File: config.mk
export PLATFORM = ihp-sg13g2
export DESIGN_NAME = alu_seq_ctrl
export DESIGN_NICKNAME = d
export VERILOG_FILES = /design/src/rtl/alu_seq_ctrl.sv
export SDC_FILE = /design/constraint.sdc
export NUM_CORES = 1
export LEC_CHECK = 0
export BUFFER_PORTS_ARGS = -buffer_cell sg13g2_buf_2
export CORE_MARGIN = 30
export CORE_UTILIZATION = 50
export CTS_BUF_LIST = sg13g2_buf_8
export DETAILED_ROUTE_END_ITERATION = 8
export GPL_ROUTABILITY_DRIVEN = 0
export GPL_TIMING_DRIVEN = 0
export HOLD_SLACK_MARGIN = 0.05
export PLACE_DENSITY_LB_ADDON = 0.15
export SLEW_MARGIN = 20
export SYNTH_ARGS = -nofsm -noshare
export SYNTH_HDL_FRONTEND = slang
export SYNTH_SLANG_ARGS = --single-unit
File: constraint.sdc
create_clock -name hz100 -period 2.3 [get_ports hz100]
set_input_delay 0.115 -clock hz100 [delete_from_list [all_inputs] [get_ports hz100]]
set_output_delay 0.115 -clock hz100 [all_outputs]
set_load 0.005 [all_outputs]
File: src/rtl/alu_seq_ctrl.sv
// alu_seq_ctrl: sequencing controller for the operand-entry ALU datapath.
// Captures operand A, then operand B and an opcode. Runs either a
// single-cycle ALU op or a W-cycle shift-add multiply. Holds the result and
// flags for display, and pulses clear_entry so that each entry starts from
// zero.
//
// Handshake: enter and cancel are single-cycle pulses that are sampled on
// the rising edge of hz100, and cancel wins when both are high. There is no
// back-pressure. done is a one-cycle pulse on the first SHOW cycle, and from
// that cycle on result/zero/carry/overflow are valid and held. busy is high
// for every EXEC cycle.
module alu_seq_ctrl #(
  parameter int W = 8
) (
  input  logic           hz100,
  input  logic           reset,
  input  logic           enter,
  input  logic           cancel,
  input  logic [W-1:0]   entry_val,
  input  logic [2:0]     op_sel,
  output logic           clear_entry,
  output logic [W-1:0]   a_reg,
  output logic [W-1:0]   b_reg,
  output logic [2:0]     op_reg,
  output logic [2*W-1:0] result,
  output logic           zero,
  output logic           carry,
  output logic           overflow,
  output logic           busy,
  output logic           done,
  output logic [1:0]     state
);

  localparam int CW = (W > 1) ? $clog2(W) : 1;

  localparam logic [1:0] ENTER_A = 2'd0;
  localparam logic [1:0] ENTER_B = 2'd1;
  localparam logic [1:0] EXEC    = 2'd2;
  localparam logic [1:0] SHOW    = 2'd3;

  localparam logic [2:0] OP_ADD = 3'b000;
  localparam logic [2:0] OP_SUB = 3'b001;
  localparam logic [2:0] OP_AND = 3'b010;
  localparam logic [2:0] OP_OR  = 3'b011;
  localparam logic [2:0] OP_XOR = 3'b100;
  localparam logic [2:0] OP_SHL = 3'b101;
  localparam logic [2:0] OP_SHR = 3'b110;
  localparam logic [2:0] OP_MUL = 3'b111;

  logic [W:0]     sum;
  logic [W:0]     diff;
  logic [W:0]     shl_ext;   // [W] is the last bit shifted out
  logic [W:0]     shr_ext;   // [0] is the last bit shifted out
  logic [CW-1:0]  sh_amt;
  logic [2*W-1:0] alu_res;
  logic           alu_c;
  logic           alu_v;

  logic [CW-1:0]  mul_cnt;
  logic [2*W-1:0] mul_acc;
  logic [2*W-1:0] mul_partial;
  logic [2*W-1:0] mul_next;
  logic           mul_last;

  assign busy = (state == EXEC);

  // Single-cycle ALU result and flags, from the captured operands.
  always_comb begin
    sum     = {1'b0, a_reg} + {1'b0, b_reg};
    diff    = {1'b0, a_reg} - {1'b0, b_reg};
    sh_amt  = b_reg[CW-1:0];
    shl_ext = {1'b0, a_reg} << sh_amt;
    shr_ext = {a_reg, 1'b0} >> sh_amt;
    alu_res = '0;
    alu_c   = 1'b0;
    alu_v   = 1'b0;
    case (op_reg)
      OP_ADD: begin
        alu_res = {{(W-1){1'b0}}, sum};
        alu_c   = sum[W];
        alu_v   = (a_reg[W-1] == b_reg[W-1]) && (sum[W-1] != a_reg[W-1]);
      end
      OP_SUB: begin
        alu_res = {{W{1'b0}}, diff[W-1:0]};
        alu_c   = diff[W];
        alu_v   = (a_reg[W-1] != b_reg[W-1]) && (diff[W-1] != a_reg[W-1]);
      end
      OP_AND: alu_res = {{W{1'b0}}, a_reg & b_reg};
      OP_OR:  alu_res = {{W{1'b0}}, a_reg | b_reg};
      OP_XOR: alu_res = {{W{1'b0}}, a_reg ^ b_reg};
      OP_SHL: begin
        alu_res = {{W{1'b0}}, shl_ext[W-1:0]};
        alu_c   = shl_ext[W];
      end
      OP_SHR: begin
        alu_res = {{W{1'b0}}, shr_ext[W:1]};
        alu_c   = shr_ext[0];
      end
      default: begin
        alu_res = '0;
      end
    endcase
  end

  // One shift-add step of the iterative multiply, indexed by mul_cnt.
  always_comb begin
    mul_partial = a_reg[mul_cnt] ? ({{W{1'b0}}, b_reg} << mul_cnt) : '0;
    mul_next    = mul_acc + mul_partial;
    mul_last    = (mul_cnt == CW'(W - 1));
  end

  // Sequencing FSM, operand/opcode capture, multiply iteration and result registers.
  always_ff @(posedge hz100) begin
    if (reset) begin
      state       <= ENTER_A;
      a_reg       <= '0;
      b_reg       <= '0;
      op_reg      <= '0;
      result      <= '0;
      zero        <= 1'b1;
      carry       <= 1'b0;
      overflow    <= 1'b0;
      done        <= 1'b0;
      clear_entry <= 1'b0;
      mul_cnt     <= '0;
      mul_acc     <= '0;
    end else begin
      clear_entry <= 1'b0;
      done        <= 1'b0;
      if (cancel) begin
        // Abort from anywhere; operands and the shown result stay put.
        state       <= ENTER_A;
        clear_entry <= 1'b1;
      end else begin
        case (state)
          ENTER_A: begin
            if (enter) begin
              a_reg       <= entry_val;
              clear_entry <= 1'b1;
              state       <= ENTER_B;
            end
          end
          ENTER_B: begin
            if (enter) begin
              b_reg       <= entry_val;
              op_reg      <= op_sel;
              clear_entry <= 1'b1;
              mul_acc     <= '0;
              mul_cnt     <= '0;
              state       <= EXEC;
            end
          end
          EXEC: begin
            if (op_reg == OP_MUL) begin
              if (mul_last) begin
                result   <= mul_next;
                zero     <= (mul_next == '0);
                carry    <= 1'b0;
                overflow <= |mul_next[2*W-1:W];
                done     <= 1'b1;
                state    <= SHOW;
              end else begin
                mul_acc <= mul_next;
                mul_cnt <= mul_cnt + CW'(1);
              end
            end else begin
              result   <= alu_res;
              zero     <= (alu_res == '0);
              carry    <= alu_c;
              overflow <= alu_v;
              done     <= 1'b1;
              state    <= SHOW;
            end
          end
          SHOW: begin
            if (enter) begin
              clear_entry <= 1'b1;
              state       <= ENTER_A;
            end
          end
          default: state <= ENTER_A;
        endcase
      end
    end
  end

endmodule

==> impl_metrics.csv, run 1 <==
group,metric,value,unit
worst_setup_path,crit_chain,"buf_8, buf_1, nor2b_1, a22oi_1, o21ai_1, buf_4, o21ai_1, a221oi_1, o21ai_1, o21ai_1, a22oi_1, nand3b_1, or3_1, a221oi_1, o21ai_1, buf_2, o21ai_1",
drt,postRouteAntennaNets,0,
power,power_density,191,nW/um^2
yosys,ys.warnings.count,1,
timing,fin_ws,-214,ps
drt,drt_first_pass_iters,5,
timing,slew-limit-headroom,0.773,
yosys,synth_area,10600,sq um
status,status,"complete, but fails checks",
clock_network,cts_sinks,61,
job,drv_cap,0,
worst_setup_path,cp-start-kind,"flop",
clock_network,cts_tree,"done",
timing,whs,65.2,ps
yosys,ys_ff_latch,61,
worst_setup_path,crit_path_end_kind,"flop",
clock_network,cts_buffers,17,
final_layout,antenna_cells,0,
global_route,antenna_found_initial,0,
drt,drt_iter0_drc,560,
worst_setup_path,worst-setup-path-type,"flop to flop",
final_layout,syn_to_final_growth,25.8,%
worst_setup_path,critPathRequiredTime,2390,ps
floorplan,tap_cells,0,
placed_design,place_hpwl,22.5,mm
drt,vias_per_cell,6.41,
placed_design,dp_slack,-604,ps
floorplan,rows,38,
timing,drv_fanout,1,
hold_path,hold_class,"primary input to flop",
floorplan,die_y,206,microns
final_layout,nNetsFinal,1092,
timing,hold_viol,0,
worst_setup_path,path_max_fanout,4,
worst_setup_path,cp_slowest_cell,"or3_1",
timing,rsz0062_at_grt,"yes",
global_route,grtUsageTotal,0.0895,
timing,worst_clock_skew,5.71,ps
timing,slew_violations,0,
worst_setup_path,slowest_delay,200,ps
drt,post-route-drc-count,0,
global_route,grt_pass1_wl,43.7,mm
yosys,yosysUniqueCellTypes,39,
final_layout,utilization,0.641,
final_layout,largest_registers,"mul_acc x16, result x16",
drt,vias,6905,
timing,worst_pin_slew,569,ps
global_route,grt_pass1_vias,6378,
floorplan,core_area,20900,sq um
placed_design,dp_cells,998,
yosys,yosysSeqAreaShare,0.281,
final_layout,layout_common_cells,"buf_1 (128), nand2_1 (104), nor2_1 (94), buf_2 (83), a21oi_1 (73)",
clock_network,h-tree-depth,4,
floorplan,die-width,206,microns
floorplan,die_area,42400,sq um
status,violations,"fanout limit, setup timing",
clock_network,clk_latency,230,ps
clock_network,clock_path_buffers,2,
power,leakagePower,540,nW
clock_network,cts.clk_slew.worst_paths,30,ps
yosys,synth.avg_cell_area,12.8,sq um
placed_design,portBuffers,55,
drt,wl,29.5,mm
global_route,gr-total-overflow,0,
worst_setup_path,cpMostUsedCell,"o21ai_1",
drt,detail_route.wl_per_cell,27.4,microns
clock_network,root_buffer,"buf_8",
power,ir_drop,4.27,mV
floorplan,pin_count,58,
floorplan,start_util,0.509,
final_layout,final_common_cell,"buf_1",
final_layout,final_cells,1078,
timing,finalCriticalPeriod,2510,ps
yosys,syn-instance-count,832,
timing,finalCritPeriodShare,1.09,
worst_setup_path,crit_arrival,2610,ps
timing,timing.fmax,398,MHz
global_route,grt_start_max_net_pins,17,
timing,finalSetupViolCount,9,
final_layout,drive_gt1_frac,0.166,
## cell usage after synthesis, drive strengths merged
| master | count | area share |
|---|---|---|
| a221oi | 14 | 0.019 |
| o21ai | 72 | 0.061 |
| and4 | 1 | 0.0014 |
| nor3 | 28 | 0.025 |
| nor2 | 98 | 0.067 |
| nor4 | 8 | 0.0092 |
| nand2b | 14 | 0.012 |
| and2 | 22 | 0.019 |
| a21o | 11 | 0.013 |
| and3 | 5 | 0.0060 |
| or2 | 6 | 0.0051 |
| tiehi | 1 | 0.00068 |
| buf | 83 | 0.076 |
| nand4 | 10 | 0.010 |
| xnor2 | 29 | 0.040 |
| nand3b | 5 | 0.0060 |
| a22oi | 40 | 0.041 |
| or4 | 4 | 0.0055 |
| nand3 | 28 | 0.024 |
| inv | 39 | 0.020 |
| mux4 | 12 | 0.043 |
| dfrbpq | 61 | 0.28 |
| nor2b | 13 | 0.011 |
| nand2 | 110 | 0.076 |
| mux2 | 21 | 0.036 |
| or3 | 5 | 0.0060 |
| a21oi | 83 | 0.073 |
| xor2 | 9 | 0.012 |
## repair_timing
action,in CTS,in global routing
pin swaps,31,40
setup endpoints to repair,23,20
hold buffers,1,0
cloned,0,0
setup buffers,27,35
endpoints found under the hold margin,1,0
resized for setup,51,44
## worst max-delay path, delay by kind of cell (launching register included)
kind | cells | cell delay (ps)
compound gates | 10 | 1260
simple gates | 3 | 540
buf+inv | 4 | 420
flops | 1 | 180
## through the flow
stage	cell area, sq um	power, mW	TNS [ps]
finish	13400	2.55	-865
global route	13400	2.62	-2420
CTS	12800	2.55	-575
detailed placement	11900	1.67	-6090
global placement	11600	1.66	-673
floorplan	11100	1.59	0
## path summary, 6_finish.rpt
kind | startpoint | to | slack, ps | depth (start not counted)
max | mul_cnt[0]$_SDFFE_PP0P_ | zero$_SDFFE_PP1P_ | -210 | 17
min | op_sel[0] | op_reg[0]$_SDFFE_PP0P_ | 70 | 3
max reg2reg | mul_cnt[0]$_SDFFE_PP0P_ | zero$_SDFFE_PP1P_ | -210 | 17
min reg2reg | result[13]$_SDFFE_PP0P_ | result[13]$_SDFFE_PP0P_ | 320 | 2
## cell type report
class / count / area [sq um]
flip-flops and latches: 61 / 3000
clock buffers: 17 / 401
fillers: 1145 / 7500
repair buffers: 168 / 1680
inverters: 39 / 212
clock inverters: 3 / 16.3
multi-input cells: 648 / 6740
tie cells: 61 / 443
plain buffers: 81 / 898
## layer usage
layer	global-route usage	up-vias	wire length, microns
Metal5	0	-	18
Metal4	0.00520	4	2630
Metal3	0.133	370	12000
Metal2	0.231	3163	14800
Metal1	-	3368	-
## where the power goes
| part | internal (mW) | switching (mW) |
|---|---|---|
| sequential | 1.45 | 0.00549 |
| clock | 0.541 | 0.339 |
| combinational | 0.0799 | 0.136 |
## cell families (layout without fill, tap and decap cells)
| kind of cell | after synthesis | after routing | share of synthesized area |
|---|---|---|---|
| other cells | 1 | 61 | 0.000682 |
| buf+inv | 122 | 308 | 0.0960 |
| flops | 61 | 61 | 0.281 |
| xor+xnor | 38 | 38 | 0.0519 |
| compound gates | 220 | 220 | 0.208 |
| mux | 33 | 33 | 0.0792 |
| simple gates | 357 | 357 | 0.283 |
Power figures use the tool's default switching activity.
==> run 2, diff against run 1 <==
Settings changed: TNS_END_PERCENT from default to 50.
==> run 2 against run 1 <==
The flow still finishes with violations (fanout limit, setup timing). Combinational power about the same. Sequential cell count did not move. Worst setup slack worse by 49 ps. Critical endpoint unchanged. Die area is the same. Final cell count is 0.83% lower. Clock skew is 0.96 ps higher. Worst hold slack better by 0.51 ps. Largest cell class unchanged. Wire length decreased by 0.15%. Clock power is essentially flat. First-iteration DRC count grew 4.6%. Fmax shrank 1.9%. Largest power group unchanged. Total power about the same.
==> impl_metrics.csv, run 2 (synthesized netlist as in run 1, its figures left out) <==
group,metric,value,unit
status,status,"complete, but fails checks",
status,violations,"fanout limit, setup timing",
clock_network,clk_latency,230,ps
floorplan,core_area,20900,sq um
power,pwr-share-clk,0.345,
worst_setup_path,rr_startpoint,"mul_cnt[0]$_SDFFE_PP0P_",
timing,finalSetupViolCount,9,
drt,wl_metal2,14.8,mm
timing,finalCritPeriodShare,1.11,
global_route,grt_pass1_vias,6378,
power,switching_share,0.189,
timing,tns,-939,ps
timing,worst_pin_slew,584,ps
final_layout,syn_to_final_growth,25.2,%
timing,slew-limit-headroom,0.767,
timing,slew_violations,0,
job,drv_cap,0,
floorplan,rows,38,
worst_setup_path,worstRegToRegCells,17,
final_layout,nNetsFinal,1083,
timing,hold_viol,0,
drt,postRouteAntennaNets,0,
final_layout,nFillCells,1154,
clock_network,clock_path_buffers,2,
clock_network,cts_sinks,61,
timing,fin_ws,-263,ps
power,combPwrFrac,0.085,
worst_setup_path,r2r_slack,-260,ps
drt,vias_per_cell,6.49,
worst_setup_path,critPathRequiredTime,2390,ps
power,leakagePower,542,nW
hold_path,hold_class,"primary input to flop",
drt,drt_iter0_drc,586,
clock_network,root_buffer,"buf_8",
timing,rsz0062_at_grt,"yes",
global_route,grt_pass1_wl,43.7,mm
floorplan,pin_count,58,
power,p_int,2.07,mW
power,power_density,192,nW/um^2
power,power.total,2.55,mW
floorplan,start_util,0.509,
placed_design,portBuffers,55,
final_layout,multi_input_area,6740,sq um
drt,detail_route.wl_per_cell,27.5,microns
floorplan,tap_cells,0,
placed_design,place_hpwl,22.5,mm
worst_setup_path,crit_start,"mul_cnt[0]$_SDFFE_PP0P_",
global_route,gr-total-overflow,0,
global_route,antenna_found_initial,0,
global_route,grt_start_max_net_pins,17,
power,p_seq_frac,0.570,
floorplan,die-width,206,microns
worst_setup_path,cp-start-kind,"flop",
drt,post-route-drc-count,0,
drt,drt_first_pass_iters,5,
worst_setup_path,crit_path_end_kind,"flop",
floorplan,die_area,42400,sq um
global_route,grtUsageTotal,0.0895,
final_layout,final_common_cell,"buf_1",
clock_network,cts_buffers,17,
drt,wl,29.4,mm
timing,timing.fmax,390,MHz
clock_network,h-tree-depth,4,
power,p_switching,0.483,mW
timing,finalCriticalPeriod,2560,ps
timing,worst_clock_skew,6.67,ps
drt,metal4WireLength,2.59,mm
worst_setup_path,worst-setup-path-type,"flop to flop",
final_layout,layout_common_cells,"buf_1 (118), nand2_1 (104), nor2_1 (94), buf_2 (84), a21oi_1 (73)",
floorplan,die_y,206,microns
worst_setup_path,path_max_fanout,4,
final_layout,drive_gt1_frac,0.168,
drt,vias,6943,
final_layout,largest_registers,"mul_acc x16, result x16",
power,ir_drop,4.26,mV
final_layout,regArea,3000,sq um
drt,route.metal3.wl,12.1,mm
clock_network,cts_tree,"done",
worst_setup_path,r2r_end,"zero$_SDFFE_PP1P_",
worst_setup_path,endpoint,"zero$_SDFFE_PP1P_",
clock_network,cts.clk_slew.worst_paths,30,ps
worst_setup_path,crit_arrival,2660,ps
timing,drv_fanout,1,
final_layout,antenna_cells,0,
## run 2: critical path: stages, from the launching register on
cell	delay [ps]
dfrbpq_1	180
buf_8	80
buf_1	100
nor2b_1	170
a22oi_1	120
o21ai_1	140
buf_4	120
o21ai_1	80
a221oi_1	160
o21ai_1	120
o21ai_1	120
a22oi_1	130
nand3b_1	160
or3_1	190
a221oi_1	210
o21ai_1	140
buf_2	110
o21ai_1	80
## run 2: area by class of cell
class,count,area share
plain buffers,81,0.0674
clock buffers,17,0.0301
clock inverters,3,0.00123
inverters,39,0.0159
multi-input cells,648,0.506
flip-flops and latches,61,0.225
tie cells,61,0.0332
repair buffers,159,0.122
## run 2: through the flow
stage	area (sq um)	hold slack (ps)	util	std cells	setup slack, ps
2_1_floorplan	11100	221	-	892	184
3_3_place_gp	11600	288	0.554	947	-218
3_5_place_dp	11900	296	0.572	998	-604
4_1_cts	12800	50.1	0.615	1045	-143
5_1_grt	13300	51.9	0.638	1069	-406
6_report	13300	65.7	0.638	1069	-263
## run 2: timing repair
action                     in CTS  in global routing
hold buffers                    1                  0
setup buffers                  27                 26
resized for setup              51                 45
setup endpoints to repair      23                 20
pin swaps                      31                 40
hold endpoints to repair        1                  0
## run 2: power groups by stage
stage,Combinational (mW),Clock (mW),Sequential (mW)
3_5_place_dp,0.200,0,1.47
2_1_floorplan,0.127,0,1.47
3_3_place_gp,0.190,0,1.47
4_1_cts,0.205,0.892,1.46
6_report,0.217,0.882,1.46
5_1_grt,0.238,0.930,1.46
## run 2: per-layer routing
metal,GRT usage,up-vias,part of all wire
Metal1,-,3354,-
Metal2,0.231,3193,0.50
Metal3,0.133,389,0.41
Metal4,0.00520,7,0.088
Metal5,0,-,0.0012
## run 2: worst min path at each step
stage	end	slack [ps]	cells after the start	start
after floorplan	a_reg[0]$_SDFFE_PP0P_	220	2	entry_val[0]
after global placement	op_reg[0]$_SDFFE_PP0P_	290	3	op_sel[0]
after detailed placement	op_reg[1]$_SDFFE_PP0P_	300	3	op_sel[1]
after CTS	op_reg[2]$_SDFFE_PP0P_	50	3	op_sel[2]
after global routing	op_reg[0]$_SDFFE_PP0P_	50	3	op_sel[0]
final	op_reg[0]$_SDFFE_PP0P_	70	3	op_sel[0]
==> run 3, diff against run 2 <==
Settings changed: RECOVER_POWER from default to 50, SLEW_MARGIN 20 to default.
Clock period 2.3 ns to 2.7 ns, I/O delays scaled along.
==> run 3 against run 2 <==
The run ends with fanout limit unresolved. Worst setup slack improved by 380 ps. Combinational power decreased by 19%. Die area unchanged. Largest cell class unchanged. Worst hold slack improved by 18 ps. Largest power group unchanged. First-iteration DRC count increased by 4.6%. Sequential cell count unchanged.
==> impl_metrics.csv, run 3 (synthesized netlist as in run 1, its figures left out) <==
group,metric,value,unit
floorplan,tap_cells,0,
worst_setup_path,crit_path_end_kind,"flop",
timing,slew-limit-headroom,0.767,
floorplan,core_area,20900,sq um
worst_setup_path,r2r_slack,120,ps
worst_setup_path,critPathRequiredTime,2810,ps
global_route,grt_start_max_net_pins,17,
floorplan,start_util,0.509,
final_layout,final_common_cell,"buf_1",
clock_network,cts_buffers,17,
drt,post-route-drc-count,0,
drt,drt_iter0_drc,613,
clock_network,cts_tree,"done",
worst_setup_path,path_max_fanout,8,
timing,rsz0062_at_grt,"no",
drt,postRouteAntennaNets,0,
clock_network,clk_latency,220,ps
final_layout,layout_common_cells,"buf_1 (137), nand2_1 (107), nor2_1 (96), a21oi_1 (78), o21ai_1 (72)",
worst_setup_path,worst-setup-path-type,"flop to flop",
timing,worst_clock_skew,6.56,ps
worst_setup_path,crit_start,"mul_cnt[1]$_SDFFE_PP0P_",
timing,worst_pin_slew,585,ps
global_route,gr-total-overflow,0,
global_route,grt_pass1_wl,42.9,mm
final_layout,syn_to_final_growth,17.5,%
power,power_density,173,nW/um^2
clock_network,clock_path_buffers,2,
drt,detail_route.wl_per_cell,27.3,microns
drt,wl,28.2,mm
timing,hold_viol,0,
final_layout,drive_gt1_frac,0.0998,
final_layout,nNetsFinal,1046,
placed_design,place_hpwl,22.5,mm
power,power.total,2.16,mW
clock_network,cts.clk_slew.worst_paths,30,ps
timing,drv_fanout,1,
floorplan,die_area,42400,sq um
timing,finalCritPeriodShare,0.957,
final_layout,antenna_cells,0,
hold_path,hold_path_depth,3,
status,status,"complete, but fails checks",
final_layout,final_cells,1032,
timing,slew_violations,0,
final_layout,multi_input_area,6630,sq um
floorplan,die-width,206,microns
final_layout,regArea,2990,sq um
timing,finalSetupViolCount,0,
floorplan,rows,38,
global_route,grtUsageTotal,0.0879,
worst_setup_path,rr_startpoint,"mul_cnt[1]$_SDFFE_PP0P_",
clock_network,root_buffer,"buf_8",
final_layout,nFillCells,1223,
power,leakagePower,570,nW
timing,tns,0,ps
timing,timing.fmax,387,MHz
placed_design,dp_cells,998,
floorplan,pin_count,58,
global_route,antenna_found_initial,0,
clock_network,h-tree-depth,4,
worst_setup_path,r2r_end,"overflow$_SDFFE_PP0P_",
final_layout,largest_registers,"mul_acc x16, result x16",
job,drv_cap,0,
clock_network,ctsHoldBuffers,0,
drt,vias_per_cell,6.43,
worst_setup_path,crit_arrival,2690,ps
worst_setup_path,endpoint,"overflow$_SDFFE_PP0P_",
hold_path,hold_class,"primary input to flop",
worst_setup_path,worstRegToRegCells,18,
power,ir_drop,3.26,mV
worst_setup_path,cp-start-kind,"flop",
clock_network,cts_sinks,61,
placed_design,portBuffers,55,
drt,drt_first_pass_iters,5,
drt,vias,6638,
floorplan,die_y,206,microns
status,violations,"fanout limit",
timing,finalCriticalPeriod,2580,ps
global_route,grt_pass1_vias,6300,
[run 3: metal layers]
metal	wire length (microns)	vias to the layer above	global-route usage
Metal3	11800	314	0.132
Metal5	17	-	0
Metal4	2190	2	0.00364
Metal1	-	3275	-
Metal2	14200	3047	0.226
[run 3: critical path: stages (launching register included)]
cell and delay, ps:
dfrbpq_2 200, buf_16 80, buf_16 70, buf_8 80, mux2_1 190, mux4_1 250, buf_2 110, a221oi_1 190
nor2_2 90, nor3_1 110, o21ai_1 150, nand2_2 80, buf_1 90, a21oi_1 50, nor3_2 120, buf_8 110
mux2_1 160, o21ai_1 200, a21o_1 160
[run 3: timing repair]
action,4_1_cts,5_1_grt
pin swaps,4,14
setup buffers,4,10
endpoints found under the setup margin,6,8
gates resized for setup,6,24
[run 3: through the flow]
stage	hold slack, ps	utilization	area (sq um)	setup WS [ps]
2_1_floorplan	241	-	11100	584
3_3_place_gp	307	0.554	11600	182
3_5_place_dp	310	0.572	11900	-204
4_1_cts	64.7	0.594	12400	2.86
5_1_grt	66.2	0.598	12500	5.91
6_report	83.8	0.598	12500	115
[run 3: worst min-delay path by stage]
stage,start,to,slack (ps)
floorplan,entry_val[0],a_reg[0]$_SDFFE_PP0P_,240
global placement,result[10]$_SDFFE_PP0P_,result[10]$_SDFFE_PP0P_,310
detailed placement,result[10]$_SDFFE_PP0P_,result[10]$_SDFFE_PP0P_,310
CTS,op_sel[1],op_reg[1]$_SDFFE_PP0P_,60
global route,op_sel[1],op_reg[1]$_SDFFE_PP0P_,70
finish,op_sel[1],op_reg[1]$_SDFFE_PP0P_,80
[run 3: cell type report]
cell class	instances	area share
clock inverter	3	0.00131
sequential	61	0.239
buffer	83	0.0648
multi-input combinational	648	0.531
clock buffer	17	0.0321
tie	61	0.0354
timing repair buffer	120	0.0794
inverter	39	0.0170
[run 3: power by group]
group / switching (mW) / internal (mW)
sequential: 0.00456 / 1.24
combinational: 0.114 / 0.0612
clock: 0.285 / 0.460
